### config.mk
export PLATFORM = ihp-sg13g2
export DESIGN_NAME = shufflev_issue_buffer
export DESIGN_NICKNAME = d
export VERILOG_FILES = /design/src/rtl/shufflev_issue_buffer.sv
export SDC_FILE = /design/constraint.sdc
export NUM_CORES = 1
export LEC_CHECK = 0
export BUFFER_PORTS_ARGS = -buffer_cell sg13g2_buf_4
export CORE_ASPECT_RATIO = 0.7
export CORE_MARGIN = 30
export CORE_UTILIZATION = 55
export CTS_CLUSTER_DIAMETER = 40
export CTS_CLUSTER_SIZE = 5
export DETAILED_ROUTE_END_ITERATION = 8
export PLACE_DENSITY = 0.78
export SETUP_SLACK_MARGIN = 0.05
export SYNTH_ARGS = -nofsm -noshare
export SYNTH_HDL_FRONTEND = slang
export SYNTH_SLANG_ARGS = --single-unit
### constraint.sdc
create_clock -name clk_i -period 2.4 [get_ports clk_i]
set_input_delay 0.24 -clock clk_i [delete_from_list [all_inputs] [get_ports clk_i]]
set_output_delay 0.24 -clock clk_i [all_outputs]
set_load 0.05 [all_outputs]
### src/rtl/shufflev_issue_buffer.sv
// Age-ordered issue buffer: offers a pseudo-random older entry (SHUFFLEV_RANDOM_EN) or strictly entry 0.
// Latency: an accepted entry is first offerable one cycle after its accept; no pass-through.
// Backpressure: offer is held while out_ready low; in_ready drops on flush, full (unless issuing), stored barrier.
module shufflev_issue_buffer #(
  parameter int unsigned DEPTH     = 5,
  parameter logic [15:0] LFSR_SEED = 16'hACE1
) (
  input  logic                       clk_i,
  input  logic                       rst_ni,
  input  logic                       flush_i,
  input  logic                       in_valid_i,
  output logic                       in_ready_o,
  input  logic [31:0]                in_rdata_i,
  input  logic [31:0]                in_addr_i,
  input  logic                       in_barrier_i,
  output logic                       out_valid_o,
  input  logic                       out_ready_i,
  output logic [31:0]                out_rdata_o,
  output logic [31:0]                out_addr_o,
  input  logic                       reseed_valid_i,
  input  logic [15:0]                reseed_i,
  output logic [$clog2(DEPTH+1)-1:0] count_o
);

  localparam int unsigned CW = $clog2(DEPTH + 1);
  localparam int unsigned IW = $clog2(DEPTH);

  typedef struct packed {
    logic        barrier;
    logic [31:0] addr;
    logic [31:0] rdata;
  } entry_t;

  entry_t        mem_q [DEPTH];
  logic [CW-1:0] count_q;
  logic          held_q;
  logic [IW-1:0] held_idx_q;

  logic          bar_found;
  logic [IW-1:0] bar_idx;
  logic [CW-1:0] cand;
  logic [IW-1:0] base_sel;
  logic [IW-1:0] sel;
  logic          accept;
  logic          issue;
  logic [CW-1:0] wr_idx;
  entry_t        new_entry;

  // Find the oldest stored barrier; it bounds how far back the selector may reach.
  always_comb begin
    bar_found = 1'b0;
    bar_idx   = '0;
    for (int i = 0; i < int'(DEPTH); i++) begin
      if (!bar_found && (CW'(i) < count_q) && mem_q[i].barrier) begin
        bar_found = 1'b1;
        bar_idx   = IW'(i);
      end
    end
  end

  // A barrier at the head is the only candidate; otherwise only entries older than it compete.
  assign cand = !bar_found       ? count_q :
                (bar_idx == '0)  ? CW'(1)  : CW'(bar_idx);

`ifdef SHUFFLEV_RANDOM_EN
  logic [15:0] lfsr_q;
  logic [7:0]  cand8;

  assign cand8    = 8'(cand);
  assign base_sel = (cand == '0) ? '0 : IW'(lfsr_q[7:0] % cand8);

  // Galois LFSR: a nonzero reseed wins over the per-issue advance; flush leaves it alone.
  always_ff @(posedge clk_i or negedge rst_ni) begin
    if (!rst_ni) begin
      lfsr_q <= LFSR_SEED;
    end else if (reseed_valid_i && (reseed_i != 16'h0000)) begin
      lfsr_q <= reseed_i;
    end else if (issue) begin
      lfsr_q <= {1'b0, lfsr_q[15:1]} ^ (lfsr_q[0] ? 16'hB400 : 16'h0000);
    end
  end
`else
  logic unused_cfg;

  // Strict FIFO: the head is always the offered entry and the seed inputs are ignored.
  assign base_sel   = '0;
  assign unused_cfg = ^{reseed_valid_i, reseed_i, LFSR_SEED, cand};
`endif

  assign sel         = held_q ? held_idx_q : base_sel;
  assign out_valid_o = (count_q != '0) && !flush_i;
  assign issue       = out_valid_o && out_ready_i;
  // A full buffer still takes a new entry in the same cycle one leaves, keeping a full stream at one per cycle.
  assign in_ready_o  = !flush_i && !bar_found && ((count_q < CW'(DEPTH)) || issue);
  assign accept      = in_valid_i && in_ready_o;
  assign wr_idx      = count_q - CW'(issue);
  assign out_rdata_o = mem_q[sel].rdata;
  assign out_addr_o  = mem_q[sel].addr;
  assign count_o     = count_q;
  assign new_entry   = '{barrier: in_barrier_i, addr: in_addr_i, rdata: in_rdata_i};

  // Occupancy and held selection; flush overrides any same-cycle accept or issue.
  always_ff @(posedge clk_i or negedge rst_ni) begin
    if (!rst_ni) begin
      count_q    <= '0;
      held_q     <= 1'b0;
      held_idx_q <= '0;
    end else if (flush_i) begin
      count_q <= '0;
      held_q  <= 1'b0;
    end else begin
      count_q <= count_q + CW'(accept) - CW'(issue);
      if (issue) begin
        held_q <= 1'b0;
      end else if (out_valid_o) begin
        held_q     <= 1'b1;
        held_idx_q <= sel;
      end
    end
  end

  // Payload storage: close the gap left by an issue, then append the new entry after the shift.
  always_ff @(posedge clk_i) begin
    for (int i = 0; i < int'(DEPTH) - 1; i++) begin
      if (issue && (IW'(i) >= sel)) begin
        mem_q[i] <= mem_q[i+1];
      end
    end
    for (int i = 0; i < int'(DEPTH); i++) begin
      if (accept && (CW'(i) == wr_idx)) begin
        mem_q[i] <= new_entry;
      end
    end
  end

endmodule

Word-level counts from Yosys, hierarchy flattened
Memory sizes are Yosys's and may differ from the RTL's.
Cells that the tools add are included.
{"block": "word_totals", "inputBits": 87, "out_inout_bits": 69, "ramBits": 325, "memories": 1, "ff_bits": 7, "wordCells": 93}
{"memory": "mem_q", "words": 5, "width": 65, "read_ports": 6, "rd_ports_with_merged_regs": 0, "write_ports": 5, "line": "34", "text": "entry_t mem_q [DEPTH];"}
{"block": "classes", "bitwise": 6, "magnitude_cmp": 10, "n_eq_ne": 4, "reduce_logical": 34, "muxes": 32, "add_sub_neg": 3}
{"cell": "$mux W65", "count": 4}
{"cell": "$mux W1", "count": 26}
{"cell": "$logic_and A1 B1 Y1", "count": 23}
{"cell": "$eq A2 B3 Y1 const A", "count": 2}
{"cell": "$ge A1 B3 Y1 const A", "count": 2}
{"cell": "$ge A2 B3 Y1 const A", "count": 2}
{"cell": "$logic_not A1 Y1", "count": 6}
{"cell": "$lt A1 B3 Y1 const A", "count": 2}
{"cell": "$lt A2 B3 Y1 const A", "count": 2}
{"cell": "$mux W3", "count": 2}
{"cell": "$reduce_bool A3 Y1", "count": 2}
{"cell": "$sub A3 B1 Y3", "count": 2}
{"cell": "$or A1 B1 Y1", "count": 4}
{"cell": "$add A3 B1 Y3", "count": 1}
{"cell": "$eq A1 B3 Y1 const A", "count": 1}
{"cell": "$eq A3 B3 Y1 const A", "count": 1}
{"cell": "$logic_not A3 Y1", "count": 1}
{"cell": "$lt A3 B3 Y1 const A", "count": 1}
{"cell": "$lt A3 B3 Y1 const B", "count": 1}
{"cell": "$reduce_and A3 Y1", "count": 1}
{"cell": "$not A1 Y1", "count": 2}
{"cell": "$logic_or A1 B1 Y1", "count": 1}

Logic depth before layout (Yosys ltp)
Gate-level depths: netlist of the first run.
{"block": "depth", "ltp_word": 27, "mapped_depth": 11, "mapped_depth_nobuf": 5}

Least setup slack after synthesis of the first run
No wires, ideal clock.
{"block": "synth_timing", "path_kind": "register to register", "from": "register count_q[2], in the netlist count_o[2]", "to": "memory mem_q[2][14] (netlist name)", "path_stages_with_launch": 11, "slack_ns": 0.800, "setup_ns": 0.122, "n_path_buf": 5, "period_less_slack_ns": 1.600, "required_time_ns": 2.278, "arrival_time_ns": 1.478, "path_cell_list": "dfrbpq_1 -> buf_8 -> or3_1 -> buf_4 -> a21o_1 -> nor3_2 -> and4_1 -> buf_4 -> buf_16 -> buf_8 -> mux2_1"}
{"element": "from (decl)", "line": "35", "text": "logic [CW-1:0] count_q;"}
{"element": "from (signal assigned)", "line": "112", "text": "count_q <= count_q + CW'(accept) - CW'(issue);"}
{"element": "to (decl)", "line": "34"}

Worst setup path in the final report of the first run
{"block": "layout_timing", "from": "register held_idx_q[0]", "to": "output port out_addr_o[30]"}
{"block": "layout_via", "elab_chain_cells": 2}
{"element": "from (decl)", "line": "37", "text": "logic [IW-1:0] held_idx_q;"}
{"element": "from (signal assigned)", "line": "117", "text": "held_idx_q <= sel;"}
{"element": "$mux W3", "line": "90", "text": "assign sel = held_q ? held_idx_q : base_sel;"}
{"element": "$mem_v2 Z5 W65"}
{"element": "to (decl)", "line": "19", "text": "output logic [31:0] out_addr_o,"}
Every way passes these cells.

==> reports/results.txt, run 1 <==
After detailed routing, the number of remaining DRC violations is 0. For the final worst hold slack, the log shows 0.0803 ns. Kind of end point of the critical path: an output port.

The tools report the worst slew margin relative to its limit as 0.834. TritonCTS built the clock tree. The cell chosen for the clock root is sg13g2_buf_16. The simple-gate area share of the yosys netlist was 0.0554. Once placement finished, the instance area stood at 0.0379 mm². The post-synthesis compound-gate area fraction works out to 0.0639. The repair_antennas step left the layout with diodes totalling 0. At the later pin of the worst-skew pair, clock insertion delay measures 0.31 ns. The die is 359 µm wide. For the post-cts hold buffer count, the log shows 0. The xor/xnor cell area share of the yosys netlist is 0.00169, and the mean instance size in the synthesized netlist is 20.8 µm². The total congestion overflow after global routing is 0. The run gives 0.0425 mm² as the summed area of non-filler cells in the final layout. Cell repeated most along the worst path: sg13g2_buf_1. Between clock sinks in the finished design, the worst skew comes to 0.00595 ns. Most common library cell in the layout ignoring fill and taps: sg13g2_mux2_1.

The overall global routing resource usage came out at 0.0893. The number of global-route vias before repair came out at 14100. The detail route stage leaves a number of antenna-violating nets equal to 0. The largest net degree at the start of global routing was 17; the number of gates resized after CTS was 0. The flop and latch count out of synthesis works out to 332.

After detailed routing, the average wire length per cell comes to 30.2 µm. In the routed layout, each cell is associated on average with a via count of 5.84. The power per unit of standard cell area is 526 mW/mm², and the actual slew at the worst max-slew pin is 0.416 ns. Main combinational cell family by area after synthesis: multiplexers. The time the final worst path needs with I/O delays and setup is 2.17 ns. The mux contribution to synthesized area was 0.337; the count of pins on the block boundary was 156. The run gives 0 as the final count of negative-setup-slack endpoints. In this run the post-CTS setup repair buffer count came out at 0.

The sum of buffers and inverters on the critical path is 6. For the worst setup path, the data required time is 2.16 ns. Synthesis produced a netlist whose cell count is 1653.

The biggest area contributor in the post-synthesis netlist is sg13g2_dfrbpq_1. The number of max-fanout violations in the final report is 1, and the number of hold violations in the final report is 0. The final route contains 12900 vias. The die covers 0.0966 mm².

The path class of the tightest hold or removal check is in -> reg. The logs give 1580 nW for the static power due to leakage and 50.3 mm for the half-perimeter wire length after placement. The run finished, with violations left.

The biggest fanout along the worst timing path came out at 8. In the final design database the tool counted 2277 nets. In this run, the number of DRC markers left after iteration 0 of detailed routing was 606. The cell type of the slowest stage on the worst timing path is sg13g2_dfrbpq_1.

The final reports fail on max-fanout violations. The effective utilization at floorplan is 0.554. The number of different library cells used by synthesis comes to 35. The number of buffers on the longest clock path was 3; the largest stage delay on the critical path was 0.23 ns. The tools report the synthesis warning total as 4. The signal on the critical path passes through buf_1 > buf_2 > buf_1 > buf_1 > buf_1 > nand2_1 > a21oi_1 > a21oi_1 > o21ai_1 > buf_4. During placement, the flow inserted port buffers numbering 138.

Buffers inserted during clock tree synthesis total 91. Final cell utilization of the core: 0.685. The number of fill cells is 2675.

Setup repair after global routing left no endpoint under its margin. The logs give 0 for the tap cell count and 0 ns for the setup TNS after final layout. In the layout the commonest cells are sg13g2_mux2_1 (639), sg13g2_dfrbpq_1 (332), sg13g2_tiehi (325).

The share of synthesized area occupied by flip-flops and latches is 0.473, and the placer congestion estimate is 0.503. Broken down by cell family, the worst path's largest delay share belongs to buffers and inverters. Clock-pin slew was measured on the worst setup and hold paths at 0.02 ns. The growth of design area from synthesis to finish was 23.7%.

VDD sags by at most 10.1 mV. The standard cell core area was 0.0621 mm². By area the synthesized netlist is led by sg13g2_dfrbpq_1 (47%), sg13g2_mux2_1 (34%), sg13g2_a21oi_1 (3.2%), sg13g2_nand2_1 (2.6%), sg13g2_buf_1 (2.5%). For the number of antenna violations at the first check in global routing, the log shows 0.

The worst setup path is of the reg -> out kind. The clock tree synthesis step divided the H-tree into 4 levels. The tools report the area of the mapped netlist as 0.0344 mm². The tree built by TritonCTS fans out to 332 sinks.

The timing-limited maximum frequency is 0.462 GHz, and the layout cell share with drive strength beyond 1 is 0.124. The wire length of the first global-routing pass is 103 mm. The floorplan step set the die height to 269 µm. In this run the core area contains 55 standard-cell rows. The max-slew violation total from the final report is 0, and the share of the clock period used by the worst path after layout is 0.902. After detailed routing, the total wire length is 66.9 mm. The worst path arrival time was 1.93 ns. The portion of synthesized cell area occupied by the leading cell type is 0.473. The worst setup path is launched from a flop. The first detailed-routing pass took 4 iterations. Across the run, the number of max-cap violations was 0.
[cells in the mapped netlist]
cell type	count
sg13g2_mux2_1	639
sg13g2_dfrbpq_1	332
sg13g2_nand2_1	122
sg13g2_a21oi_1	121
sg13g2_buf_1	120
sg13g2_o21ai_1	73
sg13g2_nand2b_1	58
sg13g2_buf_4	31
sg13g2_buf_2	27
sg13g2_a21o_1	20
sg13g2_inv_1	17
sg13g2_buf_8	16
sg13g2_a22oi_1	13
sg13g2_nor2b_1	12
sg13g2_nor2_1	9
sg13g2_buf_16	7
sg13g2_nor3_1	6
sg13g2_nor4_1	4
sg13g2_nand3b_1	3
sg13g2_nor3_2	3
sg13g2_xnor2_1	3
sg13g2_a221oi_1	2
sg13g2_and2_1	2
sg13g2_and4_1	2
sg13g2_a21oi_2	1
sg13g2_inv_2	1
sg13g2_nand2_2	1
sg13g2_nand3_1	1
sg13g2_nand4_1	1
sg13g2_nor2b_2	1
sg13g2_nor4_2	1
sg13g2_or2_1	1
sg13g2_or3_1	1
sg13g2_tiehi	1
sg13g2_xor2_1	1
[worst paths after layout]
path                                           startpoint                     end  slack (ns)  cells after the start
worst min register to register      mem_q[4][1]$_DFFE_PP_   mem_q[4][1]$_DFFE_PP_        0.33                      1
worst max-delay path            held_idx_q[0]$_DFFE_PN0P_          out_addr_o[30]        0.23                     10
worst max register to register       count_o[1]$_DFF_PN0_  mem_q[3][10]$_DFFE_PP_        0.35                      9
min in group asynchronous                          rst_ni    count_o[1]$_DFF_PN0_        0.15                      1
worst min-delay path                              flush_i      held_q$_DFFE_PN0P_        0.08                      2
max in group asynchronous                          rst_ni    count_o[0]$_DFF_PN0_        2.23                      1
[flip-flops by register name, summed over array words and instances (netlist names)]
name,cells
held_idx_q,3
held_q,1
mem_q,325
count_o,3
[layout make-up]
| type | count | area [µm²] | area share |
|---|---|---|---|
| tie cells | 325 | 2360 | 0.0555 |
| repair buffers | 321 | 3420 | 0.0804 |
| inverters | 18 | 99.8 | 0.00235 |
| multi-input cells | 1101 | 15800 | 0.371 |
| clock inverters | 18 | 107 | 0.00252 |
| clock buffers | 102 | 4520 | 0.106 |
| flip-flops and latches | 332 | 16300 | 0.382 |
[routing by layer]
layer / vias up / routed length (µm) / global-route usage
Metal5: - / 0 / 0
Metal4: 0 / 672 / 0
Metal3: 150 / 30300 / 0.148
Metal2: 5947 / 35900 / 0.215
Metal1: 6841 / - / -
[logic make-up (layout without fill, tap and decap cells)]
group / after synthesis / count (layout)
multiplexers: 639 / 639
other: 1 / 325
flip-flops: 332 / 332
AO/OA/AOI/OAI: 230 / 230
buffers and inverters: 219 / 459
XOR/XNOR: 4 / 4
AND/OR/NAND/NOR: 228 / 228
[worst reg2reg max path, stage delays in order, from the launching register on]
cell             delay [ns]
sg13g2_dfrbpq_1        0.28
sg13g2_buf_2           0.18
sg13g2_nor2_1          0.08
sg13g2_a221oi_1        0.37
sg13g2_nor4_2          0.14
sg13g2_o21ai_1         0.11
sg13g2_buf_8           0.16
sg13g2_buf_2           0.17
sg13g2_buf_1           0.24
sg13g2_mux2_1          0.21
[through the flow]
stage | setup slack [ns] | std cells | power, W
2_1_floorplan | 0.800 | 1977 | 0.0128
3_3_place_gp | 0.420 | 2097 | 0.0140
3_5_place_dp | 0.351 | 2097 | 0.0141
4_1_cts | 0.137 | 2217 | 0.0224
5_1_grt | 0.0539 | 2217 | 0.0231
6_report | 0.234 | 2217 | 0.0224
[power breakdown]
part / switching (W) / internal, W
clock: 0.00224 / 0.00602
combinational: 0.00218 / 0.00225
sequential: 0.000529 / 0.00916
(Power assumes the default switching activity.)
==> run 2: changes to the inputs <==
--- a/config.mk
+++ b/config.mk
@@ -6,8 +6,7 @@
 export NUM_CORES = 1
 export LEC_CHECK = 0
 export BUFFER_PORTS_ARGS = -buffer_cell sg13g2_buf_4
-export CORE_ASPECT_RATIO = 0.7
-export CORE_MARGIN = 30
+export CORE_ASPECT_RATIO = 1.75
 export CORE_UTILIZATION = 55
 export CTS_CLUSTER_DIAMETER = 40
 export CTS_CLUSTER_SIZE = 5
==> run 2 against run 1 <==
  * The run still ends with max-fanout violations unresolved
  * Core utilization down 0.22 points
  * Die area shrank 15%
  * Clock power shrank 2%
  * Via count is 2.9% higher
  * Non-clock buffer count stayed put
  * Global-route usage rose by 2.0 points
  * Largest power group unchanged
==> reports/results.txt, run 2 (same netlist as run 1, synthesis figures left out) <==
TritonCTS built the clock tree. The congestion estimate from routability-driven global placement came to 0.501. The worst path arrival time came out at 1.93 ns. For this design the ratio of total power to cell area is 524 mW/mm².

The half-perimeter wire length after placement came out at 49.7 mm. Setup repair after global routing could not meet its margin everywhere. The number of max-capacitance violations reported came out at 0.

Counting I/O delays and the setup requirement, the final critical path takes 2.17 ns. The flow ran to the end, but the final reports show violations. The clock drives 332 sinks. The startpoint identified for the worst register-to-register timing path is count_o[0]$_DFF_PN0_. The final layout contains 2272 nets. The floorplan step set the die width to 224 µm.

STA puts the critical path data required time at 2.16 ns. The tools report the post-cts hold buffer count as 0. The hold path startpoint was in_addr_i[25].

The DRC violation total after the first TritonRoute iteration is 689, and the later-pin clock latency in the skew report is 0.32 ns. The tools report the max-slew violation total from the final report as 0. Worst hold path cell count: 2. Via count: 13300.

The min-delay analysis places its worst path in the category in -> reg. The logs give 0.554 for the effective utilization at floorplan and 0.0222 W for the power after layout. The detail route stage leaves a number of antenna-violating nets equal to 0. Static power due to leakage: 1590 nW. Leaving out fill and tap cells, the most frequent cell in the layout is sg13g2_mux2_1. Clock-pin slew was measured on the worst setup and hold paths at 0.02 ns.

After detailed routing, the number of vias per cell comes to 6.05. Growth of design area from synthesis to finish: 23.2%. The die covers 0.0819 mm². The number of antenna diodes in the final layout is 0. The run gives 0.777 as the worst slew margin relative to its limit.

The setup clock skew after layout came out at 0.00912 ns. The flow inserted 0 tap cells. In the layout the commonest cells are sg13g2_mux2_1 (639), sg13g2_dfrbpq_1 (332), sg13g2_tiehi (325).

The standard cell core area is 0.0620 mm², and the final wirelength is 67.5 mm. Entering global routing, the biggest net connects 17 pins. The worst setup path is captured at an output port.

After detailed routing, the average wire length per cell comes to 30.6 µm. Layout cell share with drive strength beyond 1: 0.124. After global routing the overflow that remains totals 0. The count of input and output buffers was 138. Measured in cells, the most critical reg-to-reg path has a length of 8. The number of clock buffers added by TritonCTS is 86. The logs give 0 ns for the setup TNS after final layout and 0 for the number of hold violations in the final report. The cell chosen for the clock root is sg13g2_buf_16. The number of antenna violations at the first check in global routing was 0.

The wire length of the first global-routing pass is 104 mm, and the number of buffers on the longest clock path is 3. In this run the register-to-register setup slack is 0.32 ns. The tools report the end point of the most critical hold path as mem_q[1][57]$_DFFE_PP_.

The worst vdd rail ir drop is 29.1 mV. For the number of max-fanout violations in the final report, the log shows 1. The site row count is 87, and the timing-limited maximum frequency is 0.462 GHz. The final routed DRC violation total was 0; the share of the clock period used by the worst path after layout was 0.902. For the pin with the worst max-slew slack, the measured transition is 0.560 ns. In this run the worst setup path begins at held_q$_DFFE_PN0P_.

The H-tree generated during clock tree synthesis spans 4 levels. The count of pins on the block boundary came out at 156. By startpoint and endpoint, the worst setup path is classified as reg -> out. Counting the fill cells in the layout gives 2686. The endpoint identified for the worst register-to-register timing path is mem_q[3][28]$_DFFE_PP_.

The overall global routing resource usage was 0.109. The worst setup path is launched from a flop. The run gives 0 as the final count of negative-setup-slack endpoints. The checks that failed: max-fanout violations.

The die is 366 µm tall. In this run the worst path has a maximum fanout of 8. The number of global-route vias before repair was 14100. Counting flops per register, the top entry is mem_q. The detailed-routing iteration count for the pre-antenna-repair pass is 4, and the number of flip-flops under the largest register name is 325.
-- run 2: area by class of cell --
cell class | count | area, µm² | share of cell area
multi-input cells | 1101 | 15800 | 0.372
repair buffers | 321 | 3400 | 0.0802
flip-flops and latches | 332 | 16300 | 0.384
tie cells | 325 | 2360 | 0.0557
clock buffers | 99 | 4450 | 0.105
clock inverters | 5 | 30.8 | 0.000728
inverters | 18 | 99.8 | 0.00236
-- run 2: how the worst max path moves through the flow --
stage | endpoint | slack (ns)
6_report | out_addr_o[1] | 0.23
5_1_grt | out_rdata_o[9] | 0.03
4_1_cts | out_addr_o[10] | 0.07
3_5_place_dp | mem_q[0][48]$_DFFE_PP_ | 0.33
3_3_place_gp | mem_q[0][62]$_DFFE_PP_ | 0.38
2_1_floorplan | mem_q[2][14]$_DFFE_PP_ | 0.80
-- run 2: layer usage --
metal / global-route usage / vias up / wire length (µm)
Metal1: - / 6819 / -
Metal2: 0.296 / 6239 / 38600
Metal3: 0.156 / 252 / 27200
Metal4: 0.00156 / 0 / 1730
Metal5: 0 / - / 0
-- run 2: metrics by stage --
stage / worst slack (ns) / utilization / area, µm² / std cells / hold WS (ns)
after floorplan: 0.800 / - / 36700 / 1977 / 0.309
after global placement: 0.377 / 0.610 / 37900 / 2097 / 0.319
after detailed placement: 0.334 / 0.610 / 37900 / 2097 / 0.323
after CTS: 0.0660 / 0.683 / 42400 / 2201 / 0.0878
after global routing: 0.0340 / 0.683 / 42400 / 2201 / 0.0636
final: 0.235 / 0.683 / 42400 / 2201 / 0.130
-- run 2: report_power, final --
| part | switching (W) | internal (W) |
|---|---|---|
| combinational | 0.00215 | 0.00225 |
| clock | 0.00222 | 0.00591 |
| sequential | 0.000523 | 0.00916 |
-- run 2: critical path, stage by stage, from the launching register on --
cell and delay [ns]:
sg13g2_dfrbpq_1 0.25, sg13g2_buf_1 0.19, sg13g2_nand2_2 0.17, sg13g2_buf_2 0.19
sg13g2_buf_1 0.19, sg13g2_buf_1 0.18, sg13g2_a21oi_1 0.09, sg13g2_a21oi_1 0.05
sg13g2_o21ai_1 0.13, sg13g2_buf_4 0.17
-- run 2: what timing repair did --
action                     CTS  global route
resized for setup            1             5
setup buffers                0             0
gates cloned                 0             0
pin swaps                    0             1
setup endpoints to repair    1            23
==> run 3: changes to the inputs <==
==> constraint.sdc (replaced) <==
create_clock -name clk_i -period 2.2 [get_ports clk_i]
set_input_delay 0.22 -clock clk_i [delete_from_list [all_inputs] [get_ports clk_i]]
set_output_delay 0.22 -clock clk_i [all_outputs]
set_load 0.05 [all_outputs]
==> run 3 against run 2 <==
  * The run still ends with max-fanout violations unresolved
  * Clock skew rose by 0.0022 ns
  * Sequential share of layout area fell by 0.12 points
  * First-iteration DRC count fell by 15%
  * Count of clock-buffer cells in the layout fell by 2
  * Sequential power rose by 9.5%
  * Final cell count barely moved
  * Sequential cell count did not move
  * Critical endpoint is now out_addr_o[0]
  * Hold slack got worse by 0.054 ns
  * Power rose by 8.8%
  * Worst setup slack got worse by 0.018 ns
  * Largest cell class unchanged
==> reports/results.txt, run 3 (same netlist as run 1, synthesis figures left out) <==
The run finished, with violations left. The final reports fail on max-fanout violations. Clock latency on the worst-skew pair, taken at its later pin, is 0.32 ns. Number of setup buffers added after CTS: 0. Leaving out fill and tap cells, the most frequent cell in the layout is sg13g2_mux2_1. The flow inserted 0 tap cells. The fraction of power spent switching nets was 0.220. The worst setup path is launched from a flop. Relative to the synthesized area, the layout overhead comes to 23.6%.

The logs give 0.0620 mm² for the standard cell core area and 5 for the detailed-routing iteration count for the pre-antenna-repair pass. Number of antenna violations at the first check in global routing: 0. The count of input and output buffers came out at 138. The worst vdd rail ir drop is 6.59 mV, and the number of buffers created by CTS is 85.

Count of nets after finishing: 2274. The final layout contains routed wiring with a total length of 67.9 mm. The timing-limited maximum frequency was 0.504 GHz; the overall global routing resource usage was 0.110.

Summing all multi-input logic gate instances after layout gives 0.0158 mm². At the pin with the least slew margin, the transition time is 0.524 ns. Grouping stages by cell kind, the critical path spends the most delay in buffers and inverters. In this run, the number of DRC markers left after iteration 0 of detailed routing was 589.

Setup violations remaining at the end of the flow were counted as 0. For the number of max-capacitance violations reported, the log shows 0. The via count is 13300, and the power after layout is 0.0242 W.

The HPWL after detailed placement is 50.5 mm. Kind of end point of the critical path: an output port. The number of clock sinks is 332.

The max-slew violation total from the final report is 0. The critical path contains buffers and inverters numbering 4 combined. The tools report the number of max-fanout violations in the final report as 1. The summed area of non-filler cells in the final layout is 0.0425 mm², and the total congestion overflow after global routing is 0. The share of the clock period used by the worst path after layout came out at 0.902. The die width is 224 µm, and the number of buffers on the longest clock path is 3. The analysis attributes to cell leakage a power of 1570 nW.

The run gives 0.791 as the worst slew margin relative to its limit. The critical path in this run is classified as reg -> out. The clock share of power was 0.363; the number of hold violations in the final report was 0. Walking the worst path, the cells encountered are buf_1 > buf_1 > buf_1 > nand2_1 > a21oi_1 > a21oi_1 > o21ai_1 > buf_4. Setup repair after global routing left no endpoint under its margin. In the final layout, flip-flops and latches occupy 0.0163 mm². The worst-case reg-to-reg path depth is 7, and the H-tree depth reported by CTS is 4.

In this run the power spent charging and discharging nets is 0.00532 W. The site row count was 87. Once detail routing completed, the nets flagged for antenna violations numbered 0.

The worst hold path belongs to the class in -> reg. The worst hold path cell count was 2; the CTS clock-pin slew for the worst setup and hold paths was 0.02 ns. The layout cell share with drive strength beyond 1 is 0.138, and the number of fill cells is 2726. The largest net degree at the start of global routing is 17.

Leaving out fill and tap cells, the most frequent cells in the layout are sg13g2_mux2_1 (639), sg13g2_dfrbpq_1 (332), sg13g2_tiehi (325). The critical path data required time came out at 1.98 ns. Critical path depth in cells: 8. The tools report the antenna diode count as 0.

Power share of the sequential group: 0.437. Along the worst path, the maximum fanout reaches 8. The cell repeated most along the worst path was sg13g2_buf_1. At the worst endpoint, the arrival time is 1.76 ns. For this run, the slowest stage of the critical path takes 0.25 ns.

The cell type of the slowest stage on the worst timing path is sg13g2_dfrbpq_1. 156 I/O pins were placed. Ranked by flip-flop count, first place goes to mem_q. The first global-routing pass estimated 104 mm of wire. The register with the most flip-flops in the layout has 325 of them. The logs give 0 ns for the setup TNS after final layout and 0.0113 ns for the setup clock skew after layout. Internal power comes to 0.0188 W. Using the TritonRoute via totals, the vias-per-cell ratio works out to 6.05.

The congestion estimate from routability-driven global placement came to 0.502. Once routing completed, OpenROAD measured the worst setup slack at 0.217 ns. The cell chosen for the clock root was sg13g2_buf_16. The mean routed wirelength per cell came out at 30.8 µm. For this design the ratio of total power to cell area is 569 mW/mm². The instance area at placement is 0.0380 mm², and the number of global-route vias before repair is 14200. The run gives 0.114 ns as the post-place setup slack. The run gives 0.685 as the final cell utilization of the core. The die span in y is 366 µm. The final routed DRC violation total is 0. TritonCTS built the clock tree.

The effective utilization at floorplan was 0.554; the relative contribution of combinational cells to total power was 0.199. Counting I/O delays and the setup requirement, the final critical path takes 1.98 ns. The die covers 0.0819 mm².
## run 3: stage by stage
stage / hold WS [ns] / std cells
after floorplan: 0.309 / 1977
final: 0.0760 / 2202
after global placement: 0.304 / 2100
after CTS: 0.0370 / 2202
after global routing: 0.0338 / 2202
after detailed placement: 0.315 / 2100
## run 3: worst reg2reg max path: stages, from the launching register on
cell and delay (ns):
sg13g2_dfrbpq_1 0.27, sg13g2_or3_1 0.27, sg13g2_a21o_1 0.17, sg13g2_nor3_2 0.14, sg13g2_and4_1 0.36, sg13g2_buf_2 0.22, sg13g2_buf_2 0.19, sg13g2_mux2_1 0.19
## run 3: worst paths after layout
path	startpoint	endpoint	slack [ns]
worst max-delay path	held_idx_q[0]$_DFFE_PN0P_	out_addr_o[0]	0.22
worst min-delay path	flush_i	held_q$_DFFE_PN0P_	0.08
worst max register to register	count_o[2]$_DFF_PN0_	mem_q[2][59]$_DFFE_PP_	0.26
worst min register to register	held_idx_q[2]$_DFFE_PN0P_	held_idx_q[2]$_DFFE_PN0P_	0.33
max in group asynchronous	rst_ni	held_idx_q[1]$_DFFE_PN0P_	2.05
min in group asynchronous	rst_ni	count_o[0]$_DFF_PN0_	0.12
## run 3: power groups by stage
stage	Sequential (W)	Combinational [W]	Clock (W)
2_1_floorplan	0.0104	0.00356	0
3_3_place_gp	0.0105	0.00471	0
3_5_place_dp	0.0106	0.00480	0
4_1_cts	0.0106	0.00486	0.00880
5_1_grt	0.0107	0.00518	0.00906
6_report	0.0106	0.00482	0.00878
## run 3: per-layer routing
metal   vias to the layer above  GRT usage  wire [µm]
Metal3                      290      0.162      28100
Metal2                     6211      0.290      38000
Metal5                        -          0         57
Metal4                        6    0.00247       1810
Metal1                     6825          -          -
## run 3: repair_timing
action / 4_1_cts / 5_1_grt
resized for setup: 3 / 9
setup endpoints to repair: 16 / 41
hold buffers: 0 / 0
## run 3: cell type report
type | count | share of cell area
flip-flops and latches | 332 | 0.383
clock inverters | 5 | 0.000768
clock buffers | 97 | 0.104
inverters | 18 | 0.00235
multi-input cells | 1101 | 0.371
tie cells | 325 | 0.0555
repair buffers | 324 | 0.0841
